==> src/rtl/jts16_tile_rom_arb.sv <==
// Tile-ROM read arbiter: char and two scroll layers share one SDRAM slot.
// Char has fixed priority; the scroll layers alternate on ties.
module jts16_tile_rom_arb #(
  parameter int            AW        = 22,
  parameter logic [AW-1:0] CHAR_BASE = '0,
  parameter logic [AW-1:0] SCR_BASE  = AW'(22'h4000),
  parameter int            TIMEOUT   = 64
) (
  input  logic          clk,
  input  logic          rst_n,
  input  logic          char_cs,
  input  logic [13:0]   char_addr,
  output logic          char_ok,
  output logic [15:0]   char_data,
  input  logic          scr1_cs,
  input  logic [16:0]   scr1_addr,
  output logic          scr1_ok,
  output logic [15:0]   scr1_data,
  input  logic          scr2_cs,
  input  logic [16:0]   scr2_addr,
  output logic          scr2_ok,
  output logic [15:0]   scr2_data,
  output logic          sdram_req,
  output logic [AW-1:0] sdram_addr,
  input  logic          sdram_ack,
  input  logic          sdram_rdy,
  input  logic [15:0]   sdram_data,
  output logic          timeout_err
);

  localparam int CW = $clog2(TIMEOUT + 1);
  localparam logic [CW-1:0] TLAST = CW'(TIMEOUT - 1);

  typedef enum logic [1:0] {
    IDLE,
    REQ,
    WAIT
  } st_t;

  st_t           st;
  logic [2:0]    pend;
  logic [2:0]    okv;
  logic [2:0]    csd;
  logic [2:0]    win;
  logic          rr;
  logic [13:0]   char_last;
  logic [16:0]   scr1_last;
  logic [16:0]   scr2_last;
  logic [CW-1:0] cnt;

  logic [2:0]    cs_v;
  logic [2:0]    hit;
  logic [2:0]    set_v;
  logic [2:0]    gnt;
  logic [2:0]    pend_n;
  logic [2:0]    ok_n;
  logic [AW-1:0] gnt_addr;
  logic          acc;
  logic          acc_ok;
  logic          tmo;

  assign cs_v  = {scr2_cs, scr1_cs, char_cs};
  assign hit   = {scr2_addr == scr2_last,
                  scr1_addr == scr1_last,
                  char_addr == char_last};
  assign set_v = cs_v & (~csd | ~hit);

  assign acc    = (st == WAIT) && sdram_rdy;
  assign acc_ok = acc && |(win & cs_v & hit);
  assign tmo    = (st == WAIT) && !sdram_rdy
                  && (cnt == TLAST);

  assign char_ok = okv[0];
  assign scr1_ok = okv[1];
  assign scr2_ok = okv[2];

  // rr=1 means scr2 won last, so scr1 takes the next tie
  always_comb begin
    gnt[0] = pend[0];
    gnt[1] = !pend[0] && pend[1]
             && (!pend[2] || rr);
    gnt[2] = !pend[0] && pend[2]
             && (!pend[1] || !rr);
  end

  always_comb begin
    gnt_addr = '0;
    unique case (1'b1)
      gnt[0]:  gnt_addr = CHAR_BASE + AW'(char_addr);
      gnt[1]:  gnt_addr = SCR_BASE + AW'(scr1_addr);
      gnt[2]:  gnt_addr = SCR_BASE + AW'(scr2_addr);
      default: gnt_addr = '0;
    endcase
  end

  always_comb begin
    pend_n = (pend | set_v) & cs_v;
    ok_n   = okv & cs_v & ~set_v;
    if (st == IDLE)
      pend_n = pend_n & ~gnt;
    if (tmo)
      pend_n = pend_n | (win & cs_v);
    if (acc_ok)
      ok_n = ok_n | (win & cs_v & hit & ~set_v);
  end

  always_ff @(posedge clk or negedge rst_n) begin
    if (!rst_n) begin
      st          <= IDLE;
      pend        <= '0;
      okv         <= '0;
      csd         <= '0;
      win         <= '0;
      rr          <= 1'b1;
      char_last   <= '0;
      scr1_last   <= '0;
      scr2_last   <= '0;
      cnt         <= '0;
      char_data   <= '0;
      scr1_data   <= '0;
      scr2_data   <= '0;
      sdram_req   <= 1'b0;
      sdram_addr  <= '0;
      timeout_err <= 1'b0;
    end else begin
      pend <= pend_n;
      okv  <= ok_n;
      csd  <= cs_v;
      if (acc_ok) begin
        if (win[0]) char_data <= sdram_data;
        if (win[1]) scr1_data <= sdram_data;
        if (win[2]) scr2_data <= sdram_data;
      end
      unique case (st)
        IDLE: begin
          if (|gnt) begin
            st         <= REQ;
            win        <= gnt;
            sdram_req  <= 1'b1;
            sdram_addr <= gnt_addr;
            if (gnt[0]) char_last <= char_addr;
            if (gnt[1]) begin
              scr1_last <= scr1_addr;
              rr        <= 1'b0;
            end
            if (gnt[2]) begin
              scr2_last <= scr2_addr;
              rr        <= 1'b1;
            end
          end
        end
        REQ: begin
          if (sdram_ack) begin
            sdram_req <= 1'b0;
            st        <= WAIT;
            cnt       <= '0;
          end
        end
        WAIT: begin
          if (sdram_rdy) begin
            st <= IDLE;
          end else if (cnt == TLAST) begin
            st          <= IDLE;
            timeout_err <= 1'b1;
          end else begin
            cnt <= cnt + 1'b1;
          end
        end
        default: st <= IDLE;
      endcase
    end
  end

endmodule
==> config.mk <==
export PLATFORM = asap7
export DESIGN_NAME = jts16_tile_rom_arb
export DESIGN_NICKNAME = d
export VERILOG_FILES = /design/src/rtl/jts16_tile_rom_arb.sv
export SDC_FILE = /design/constraint.sdc
export NUM_CORES = 1
export LEC_CHECK = 0
export ABC_AREA = 1
export BUFFER_PORTS_ARGS = -buffer_cell BUFx2_ASAP7_75t_R
export CORE_UTILIZATION = 30
export CORNER = BC
export CTS_BUF_LIST = BUFx16f_ASAP7_75t_R
export CTS_CLUSTER_SIZE = 40
export DETAILED_ROUTE_END_ITERATION = 6
export PLACE_DENSITY = 0.47
export SKIP_LAST_GASP = 1
export SLEW_MARGIN = 25
export SYNTH_ARGS = -nofsm -noshare
export SYNTH_HDL_FRONTEND = slang
export SYNTH_SLANG_ARGS = --single-unit
==> constraint.sdc <==
# times in ps, capacitances in fF
create_clock -name clk -period 680 [get_ports clk]
set_clock_uncertainty 5 [all_clocks]
set_input_delay 102 -clock clk [delete_from_list [all_inputs] [get_ports clk]]
set_output_delay 102 -clock clk [all_outputs]
set_load 1 [all_outputs]
==> flow_summary_export.csv, run 1 <==
group,metric,value,unit
synth,synth_area_leader_cell,"DFFASRHQNx1",
critical_path,cp-end-kind,"flop",
timing,slew_headroom,0.3131,
final_layout,diodes,0,
critical_path,worst_setup_path_start_kind,"flop",
routing,drcViolationCount,0,
global_route,grt_pass1_wl,4114,um
timing,tns,0,ps
die,core_area,379.0,um^2
routing,drt-vias-per-instance,6.221,
synth,ys_warn_count,1,
critical_path,arrival,398,ps
synth,yosysMostFrequentCell,"NAND2x1",
global_route,grt_max_degree,74,
placement,portBuffers,141,
placement,gp_congestion,0.5402,
status,status,"completed",
critical_path,r2r_cells,5,
die,die-area,463.4,um^2
placement,placed_area,133.0,um^2
routing,wl_per_cell,2.178,um
cts,cts_resized,0,
worst_hold_path,hold_class,"flop to flop",
timing,fin_crit,371.3,ps
synth,ys.flop_type,"DFFASRHQNx1",
critical_path,reg2reg_to,"sdram_addr[11]$_DFFE_PN0P_",
die,die_y,21.53,um
timing,setup_viol,0,
synth,ys_seq_area_frac,0.4573,
synth,syn_area,114.4,um^2
synth,synth_seq_cells,138,
synth,synthTopCellsByCount,"NAND2x1 (169), DFFASRHQNx1 (138), INVx1 (117)",
cts,cts-htree-levels,4,
final_layout,postLayoutCoreUtil,0.3707,
routing,wl,2694,um
critical_path,regToRegSetupSlack,309,ps
placement,place_worst_setup_slack,312.8,ps
critical_path,crit_path_end,"sdram_addr[11]$_DFFE_PN0P_",
routing,wl_m2,1160,um
routing,wl_m4,182,um
routing,drt-pass1-iter-count,4,
timing,tightest_slew,219.8,ps
timing,fmax,2.693,GHz
final_layout,final_nets,1151,
critical_path,critical_path_class,"flop to flop",
cts,cts_setup_buffers,0,
placement,dpl.hpwl,1955,um
pwr,power_leakage,0.07132,uW
cts,cts_max_path_buffers,2,
synth,ys_types,41,
job,maxCapViolations,0,
critical_path,r2r_start,"pend[0]$_DFF_PN0_",
cts,hold_buffers,0,
routing,drtAntennaViolNets,0,
critical_path,cp.required,706,ps
die,rows,72,
die,ios,146,
routing,wl_m3,1237,um
cts,cts-root-buf,"BUFx16f",
pwr,peakVddDrop,3550,uV
cts,cts_made_buffers,17,
timing,worst_slack,308.7,ps
global_route,grt_pass1_vias,7310,
cts,clkSinkCount,138,
pwr,cellPowerDensity,9537,nW/um^2
synth,synth_top_area_frac,0.4573,
routing,dr.first_iter.drc_count,149,
final_layout,drive_above_1_share,0.2781,
timing,fin_crit_sh,0.5461,
final_layout,finalInstanceArea,140.5,um^2
global_route,grtUsageTotal,0.07309,
synth,syn_inst,803,
final_layout,area_delta_synth_final,22.80,%
die,initial_core_util,0.3019,
timing,rsz0062_at_grt,"no",
critical_path,crit_path_max_fanout,30,
die,chipWidth,21.53,um
cts,cts_tree,"done",
synth,async_flop_share,1.000,
cts,clk_latency,49,ps
cts,clk_pin_slew,11,ps
synth,syn_area_per_cell,0.1425,um^2
timing,slew_violations,0,
critical_path,crit_path_start,"pend[0]$_DFF_PN0_",
timing,hold_viol,0,
synth,ys_top_cells_by_area,"DFFASRHQNx1 (46%), NAND2x1 (13%), AO21x1 (5.6%)",
routing,vias,7695,
global_route,grt-ovfl-total,0,
-- cells in the final DEF, fill, tap and decap left out, types with 8 or more instances in the layout --
cell type / n
AND2x2: 19
AND3x1: 15
AO21x1: 73
AO21x2: 8
AO22x1: 13
AOI21x1: 8
AOI22x1: 8
BUFx16f: 17
BUFx2: 140
DFFASRHQNx1: 138
INVx1: 117
NAND2x1: 169
NAND2x2: 23
NOR2x1: 63
OA21x2: 14
OAI21x1: 18
TIEHIx1: 138
XNOR2x2: 9
XOR2x2: 26
-- registers in the layout, indices dropped and copies added, names as in the netlist, 7 cells and up --
name        flops
scr1_last      17
scr2_last      17
char_last      14
sdram_addr     18
scr2_data      16
cnt             7
char_data      16
scr1_data      16
-- final cells by class --
class | instances | area, um^2
sequential | 138 | 52.31
clock inverter | 15 | 2.041
tap | 144 | 4.199
fill | 1913 | 238.5
timing repair buffer | 147 | 11.26
inverter | 125 | 5.613
multi-input combinational | 509 | 53.39
tie | 142 | 6.211
clock buffer | 17 | 5.453
-- cell families (layout without fill, tap and decap cells) --
logic type / Yosys count / in the layout / synth area share
and+or+nand+nor: 317 / 317 / 0.2710
xor gates and xnor gates: 39 / 39 / 0.05519
other: 2 / 142 / 0.0007647
AOI/OAI and AO/OA: 153 / 153 / 0.1406
buffers and inverters: 154 / 304 / 0.07520
DFF: 138 / 138 / 0.4573
-- through the flow --
stage / instances / hold WS, ps / total power, uW
6_report: 1237 / 33.37 / 1340
5_1_grt: 1237 / 34.79 / 1389
3_5_place_dp: 1205 / 33.84 / 940.0
3_3_place_gp: 1201 / 32.68 / 939.4
4_1_cts: 1237 / 34.20 / 1351
2_1_floorplan: 943 / 31.03 / 866.8
-- layer usage --
layer	share of wire	GRT usage	up-vias
M1	-	-	2891
M2	0.43	0.1759	4382
M3	0.46	0.1351	319
M4	0.068	0.02359	103
M5	0.042	0.02612	0
M6	0	0	0
M7	0	0	-
-- worst max-delay path: stages, from the launching register on --
cell	delay, ps
DFFASRHQNx1	52
INVx2	28
AND3x1	102
NOR2x2	73
INVx2	53
AO21x2	26
-- worst min path at each step --
stage | from | end | slack, ps | cells after the start
floorplan | timeout_err$_DFFE_PN0P_ | timeout_err$_DFFE_PN0P_ | 31 | 1
global placement | timeout_err$_DFFE_PN0P_ | timeout_err$_DFFE_PN0P_ | 33 | 1
detailed placement | timeout_err$_DFFE_PN0P_ | timeout_err$_DFFE_PN0P_ | 34 | 1
CTS | timeout_err$_DFFE_PN0P_ | timeout_err$_DFFE_PN0P_ | 34 | 1
global route | timeout_err$_DFFE_PN0P_ | timeout_err$_DFFE_PN0P_ | 35 | 1
finish | timeout_err$_DFFE_PN0P_ | timeout_err$_DFFE_PN0P_ | 33 | 1
-- power breakdown --
group	internal [uW]	switching, uW	total (uW)
Sequential	358	71.2	429
Combinational	251	251	502
Clock	243	165	408
Total	852	488	1340
(Power assumes the default switching activity.)
==> inputs of run 2 (changes only) <==
--- a/config.mk
+++ b/config.mk
@@ -5,14 +5,14 @@
 export SDC_FILE = /design/constraint.sdc
 export NUM_CORES = 1
 export LEC_CHECK = 0
-export ABC_AREA = 1
+export ABC_AREA = 0
 export BUFFER_PORTS_ARGS = -buffer_cell BUFx2_ASAP7_75t_R
 export CORE_UTILIZATION = 30
 export CORNER = BC
 export CTS_BUF_LIST = BUFx16f_ASAP7_75t_R
 export CTS_CLUSTER_SIZE = 40
 export DETAILED_ROUTE_END_ITERATION = 6
-export PLACE_DENSITY = 0.47
+export PLACE_DENSITY = 0.49
 export SKIP_LAST_GASP = 1
 export SLEW_MARGIN = 25
 export SYNTH_ARGS = -nofsm -noshare
==> constraint.sdc (replaced) <==
# times in ps, capacitances in fF
create_clock -name clk -period 320 [get_ports clk]
set_clock_uncertainty 5 [all_clocks]
set_input_delay 48 -clock clk [delete_from_list [all_inputs] [get_ports clk]]
set_output_delay 48 -clock clk [all_outputs]
set_load 1 [all_outputs]
==> flow_summary_export.csv, run 2 <==
group,metric,value,unit
timing,setup_viol,0,
synth,synth_area_leader_cell,"DFFASRHQNx1",
status,status,"completed",
timing,whs,6.426,ps
routing,drt-vias-per-instance,6.840,
synth,synth_xor_area_frac,0.06978,
global_route,grt-ovfl-total,0,
final_layout,reg_top3,"sdram_addr x18, scr1_last x17, scr2_last x17",
timing,worst_slack,42.32,ps
routing,vias,7579,
final_layout,area_delta_synth_final,24.59,%
pwr,cellPowerDensity,21230,nW/um^2
placement,gp_congestion,0.5441,
synth,syn_area,103.2,um^2
synth,ys.flop_type,"DFFASRHQNx1",
placement,dpl.hpwl,1943,um
synth,synth_comb_area_leader,"simple AND/OR/NAND/NOR gates",
final_layout,final_cell_mix,"BUFx2 (143), DFFASRHQNx1 (138), TIEHIx1 (138)",
timing,tightest_slew,161.3,ps
die,die_y,20.55,um
final_layout,finalInstanceArea,128.6,um^2
routing,wl_per_cell,2.416,um
timing,slew_headroom,0.4960,
global_route,m2_usage,0.1854,
die,chipWidth,20.55,um
worst_hold_path,min_from,"scr1_cs",
placement,portBuffers,141,
final_layout,drive_above_1_share,0.3158,
synth,syn_area_per_cell,0.1509,um^2
timing,slew_violations,0,
global_route,m3_usage,0.1476,
critical_path,worst_setup_path_start_kind,"flop",
synth,ys_warn_count,1,
pwr,power_leakage,0.06547,uW
synth,synth_seq_cells,138,
cts,cts_made_buffers,17,
final_layout,stdcell_count,1108,
worst_hold_path,hold-path-endpoint,"csd[1]$_DFF_PN0_",
timing,fin_crit,277.7,ps
synth,synth-simple-area-share,0.1824,
die,ios,146,
timing,rsz0062_at_grt,"no",
die,core_area,340.1,um^2
global_route,grt_pass1_vias,6868,
final_layout,regMostFlops,"sdram_addr",
global_route,grt_max_degree,52,
die,initial_core_util,0.3035,
worst_hold_path,hold_depth,2,
timing,fmax,3.601,GHz
synth,synth_top_area_frac,0.5069,
routing,drcViolationCount,0,
critical_path,cp.required,345,ps
routing,drtAntennaViolNets,0,
placement,place_inst,1074,
placement,place_worst_setup_slack,28.29,ps
critical_path,regToRegSetupSlack,42,ps
global_route,use_m4,0.02286,
cts,cts_tree,"done",
pwr,peakVddDrop,8166,uV
cts,clk_pin_slew,11,ps
critical_path,r2r_start,"char_last[10]$_DFFE_PN0P_",
final_layout,final_common_cell,"BUFx2",
critical_path,arrival,303,ps
critical_path,reg2reg_to,"scr1_data[4]$_DFFE_PN0P_",
cts,clk_latency,51,ps
synth,synth_adder_area_share,0,
cts,cts_resized,0,
cts,cts-root-buf,"BUFx16f",
global_route,grtUsageTotal,0.07730,
final_layout,largest_reg_flops,18,
job,maxCapViolations,0,
synth,ys_types,36,
routing,drt-pass1-iter-count,4,
cts,cts-htree-levels,4,
synth,synthTopCellsByCount,"DFFASRHQNx1 (138), INVx1 (94), AO21x1 (86)",
timing,fin_crit_sh,0.8678,
synth,ys_top_cells_by_area,"DFFASRHQNx1 (51%), AO21x1 (7.3%), XNOR2x2 (5.0%)",
critical_path,r2r_cells,6,
placement,placed_area,121.5,um^2
critical_path,cp-end-kind,"flop",
die,die-area,422.2,um^2
final_layout,diodes,0,
critical_path,crit_path_max_fanout,17,
synth,ys_seq_area_frac,0.5069,
synth,syn_inst,684,
routing,dr.first_iter.drc_count,184,
global_route,grt.busiest_layer,"M2",
cts,cts_max_path_buffers,2,
timing,tns,0,ps
synth,synth_compound_area_frac,0.1651,
routing,wl,2677,um
timing,hold_viol,0,
synth,yosysMostFrequentCell,"DFFASRHQNx1",
final_layout,final_nets,1031,
global_route,grt_pass1_wl,4009,um
worst_hold_path,hold_class,"input pin to flop",
die,rows,68,
cts,clkSinkCount,138,
synth,async_flop_share,1.000,
critical_path,critical_path_class,"flop to flop",
run 2: stage by stage:
step	power, uW	utilization
2_1_floorplan	1713	-
3_3_place_gp	1895	0.3573
3_5_place_dp	1896	0.3573
4_1_cts	2743	0.3782
5_1_grt	2815	0.3782
6_report	2730	0.3782
run 2: cells by family (layout without fill, tap and decap cells):
family	Yosys count	count (layout)
buf+inv	137	285
other cells	2	142
compound gates	162	162
simple gates	201	201
flops	138	138
xor+xnor	44	44
run 2: worst max path at each step:
stage | start | endpoint | slack (ps) | cells past startpoint
floorplan | char_last[10]$_DFFE_PN0P_ | char_data[0]$_DFFE_PN0P_ | 70 | 8
global placement | char_addr[6] | scr1_data[5]$_DFFE_PN0P_ | 29 | 7
detailed placement | char_addr[10] | scr1_data[13]$_DFFE_PN0P_ | 28 | 7
CTS | char_last[2]$_DFFE_PN0P_ | scr1_data[14]$_DFFE_PN0P_ | 39 | 6
global route | char_last[10]$_DFFE_PN0P_ | scr1_data[2]$_DFFE_PN0P_ | 33 | 6
finish | char_last[10]$_DFFE_PN0P_ | scr1_data[4]$_DFFE_PN0P_ | 42 | 6
run 2: power by group:
group          leakage [uW]  total, uW  switching [uW]  internal, uW
Sequential           0.0150        924             156           768
Clock               0.00644        843             333           510
Combinational        0.0441        963             438           525
Total                0.0655       2730             926          1800
run 2: cell type report:
class	count	area (um^2)
clock buffers	17	5.453
clock inverters	14	1.414
fillers	1761	211.5
inverters	95	4.170
multi-input cells	407	43.07
flip-flops and latches	138	52.31
well taps	136	3.966
tie cells	142	6.211
repair buffers	159	12.00
run 2: routing by layer:
layer	wire (um)	share of wire
M7	0	0
M6	0	0
M5	90	0.034
M4	183	0.068
M3	1260	0.47
M2	1142	0.43
run 2: repair_timing:
item / 4_1_cts / 5_1_grt
setup buffers: 0 / 0
hold endpoints to repair: 3 / 0
hold buffers: 3 / 0
run 2: critical path, stage by stage, from the launching register on:
cell and delay (ps):
DFFASRHQNx1 49, XNOR2x1 19, OR5x1 39, OR5x1 42, OR3x2 45, NAND3x2 37
AO21x1 20
==> inputs of run 3 (changes only) <==
--- a/config.mk
+++ b/config.mk
@@ -12,7 +12,7 @@
 export CTS_BUF_LIST = BUFx16f_ASAP7_75t_R
 export CTS_CLUSTER_SIZE = 40
 export DETAILED_ROUTE_END_ITERATION = 6
-export PLACE_DENSITY = 0.49
+export PLACE_DENSITY = 0.54
 export SKIP_LAST_GASP = 1
 export SLEW_MARGIN = 25
 export SYNTH_ARGS = -nofsm -noshare
==> flow_summary_export.csv, run 3 (synthesis gave the netlist of run 2 again) <==
group,metric,value,unit
critical_path,r2r_start,"char_last[10]$_DFFE_PN0P_",
die,rows,68,
timing,rsz0062_at_grt,"no",
routing,drtAntennaViolNets,0,
global_route,grt_max_degree,57,
global_route,grt_pass1_vias,6839,
global_route,grt_pass1_wl,3943,um
critical_path,critical_path_class,"flop to flop",
routing,drcViolationCount,0,
timing,fin_crit_sh,0.8719,
timing,hold_viol,0,
timing,tns,0,ps
global_route,grtUsageTotal,0.07533,
timing,fin_crit,279.0,ps
final_layout,area_delta_synth_final,24.69,%
final_layout,drive_above_1_share,0.3169,
final_layout,largest_reg_flops,18,
placement,dpl.hpwl,1941,um
critical_path,arrival,306,ps
final_layout,reg_top3,"sdram_addr x18, scr1_last x17, scr2_last x17",
timing,fmax,3.584,GHz
cts,cts-htree-levels,4,
pwr,p_total,2744,uW
final_layout,stdcell_count,1108,
timing,slew_headroom,0.4680,
timing,tightest_slew,170.2,ps
critical_path,crit_path_start,"char_last[10]$_DFFE_PN0P_",
cts,clk_pin_slew,12,ps
job,maxCapViolations,0,
timing,slew_violations,0,
cts,cts_tree,"done",
final_layout,regMostFlops,"sdram_addr",
cts,clkSinkCount,138,
die,chipWidth,20.55,um
final_layout,diodes,0,
die,ios,146,
cts,cts_made_buffers,17,
final_layout,fillers,1681,
cts,cts-root-buf,"BUFx16f",
pwr,power_leakage,0.06559,uW
routing,drt-pass1-iter-count,4,
die,die_y,20.55,um
pwr,cellPowerDensity,21320,nW/um^2
worst_hold_path,min_from,"scr1_cs",
routing,wl,2641,um
routing,drt-vias-per-instance,6.934,
routing,vias,7683,
status,status,"completed",
timing,setup_viol,0,
pwr,peakVddDrop,8135,uV
routing,dr.first_iter.drc_count,251,
critical_path,cp-end-kind,"flop",
critical_path,crit_path_max_fanout,17,
cts,cts_resized,0,
worst_hold_path,hold_class,"input pin to flop",
placement,portBuffers,141,
cts,clk_latency,49,ps
final_layout,final_cell_mix,"BUFx2 (143), DFFASRHQNx1 (138), TIEHIx1 (138)",
global_route,grt-ovfl-total,0,
die,core_area,340.1,um^2
routing,wl_per_cell,2.384,um
critical_path,worst_setup_path_start_kind,"flop",
cts,cts_max_path_buffers,2,
final_layout,final_nets,1030,
worst_hold_path,hold_depth,2,
placement,gp_congestion,0.5257,
critical_path,cp.required,347,ps
die,initial_core_util,0.3035,
final_layout,final_common_cell,"BUFx2",
critical_path,r2r_cells,6,
placement,place_inst,1073,
die,die-area,422.2,um^2
[run 3: cell count changes in the layout (fill, tap and decap cells not counted), sizes merged]
cell  before  now
BUF      176  175
INV      108  109
[run 3: worst max-delay path, cell delays in order (launching register included)]
cell and delay [ps]:
DFFASRHQNx1 49, XNOR2x1 19, OR5x1 38, OR5x1 42, OR3x2 45, NAND3x2 37
AO21x2 23
[run 3: timing repair]
action                    in CTS  in global routing
hold endpoints to repair       3                  0
setup buffers                  0                  0
hold buffers                   3                  0
[run 3: layout make-up]
class	instances	area [um^2]	area share
Tap cell	136	3.966	0.03081
Multi-Input combinational cell	407	43.07	0.3347
Clock buffer	17	5.453	0.04237
Tie cell	142	6.211	0.04826
Sequential cell	138	52.31	0.4065
Timing Repair Buffer	158	11.91	0.09256
Clock inverter	15	1.604	0.01246
Inverter	95	4.170	0.03240
[run 3: stage by stage]
step	util	hold WS, ps	area, um^2	setup WS [ps]
after floorplan	-	17.21	109.3	69.85
after global placement	0.3571	33.50	121.4	30.61
after detailed placement	0.3571	33.85	121.4	30.36
after CTS	0.3785	5.945	128.7	42.36
after global routing	0.3785	7.078	128.7	33.25
final	0.3785	7.461	128.7	41.01
[run 3: power breakdown]
| group | switching (uW) | internal (uW) | leakage, uW |
|---|---|---|---|
| Clock | 346 | 515 | 0.00662 |
| Sequential | 158 | 768 | 0.0150 |
| Combinational | 432 | 526 | 0.0440 |
[run 3: worst paths after layout]
kind	to	slack, ps
max	scr1_data[12]$_DFFE_PN0P_	41
min in group asynchronous	scr1_last[6]$_DFFE_PN0P_	13
max reg2reg	scr1_data[12]$_DFFE_PN0P_	41
min	csd[1]$_DFF_PN0_	7
min reg2reg	sdram_req$_DFFE_PN0P_	34
max in group asynchronous	scr1_last[16]$_DFFE_PN0P_	190
[run 3: routing by layer]
metal / wire length, um / global-route usage / vias up
M1: - / - / 2713
M2: 1090 / 0.1758 / 4415
M3: 1222 / 0.1424 / 473
M4: 244 / 0.02978 / 82
M5: 83 / 0.02268 / 0
M6: 0 / 0 / 0
M7: 0 / 0 / -
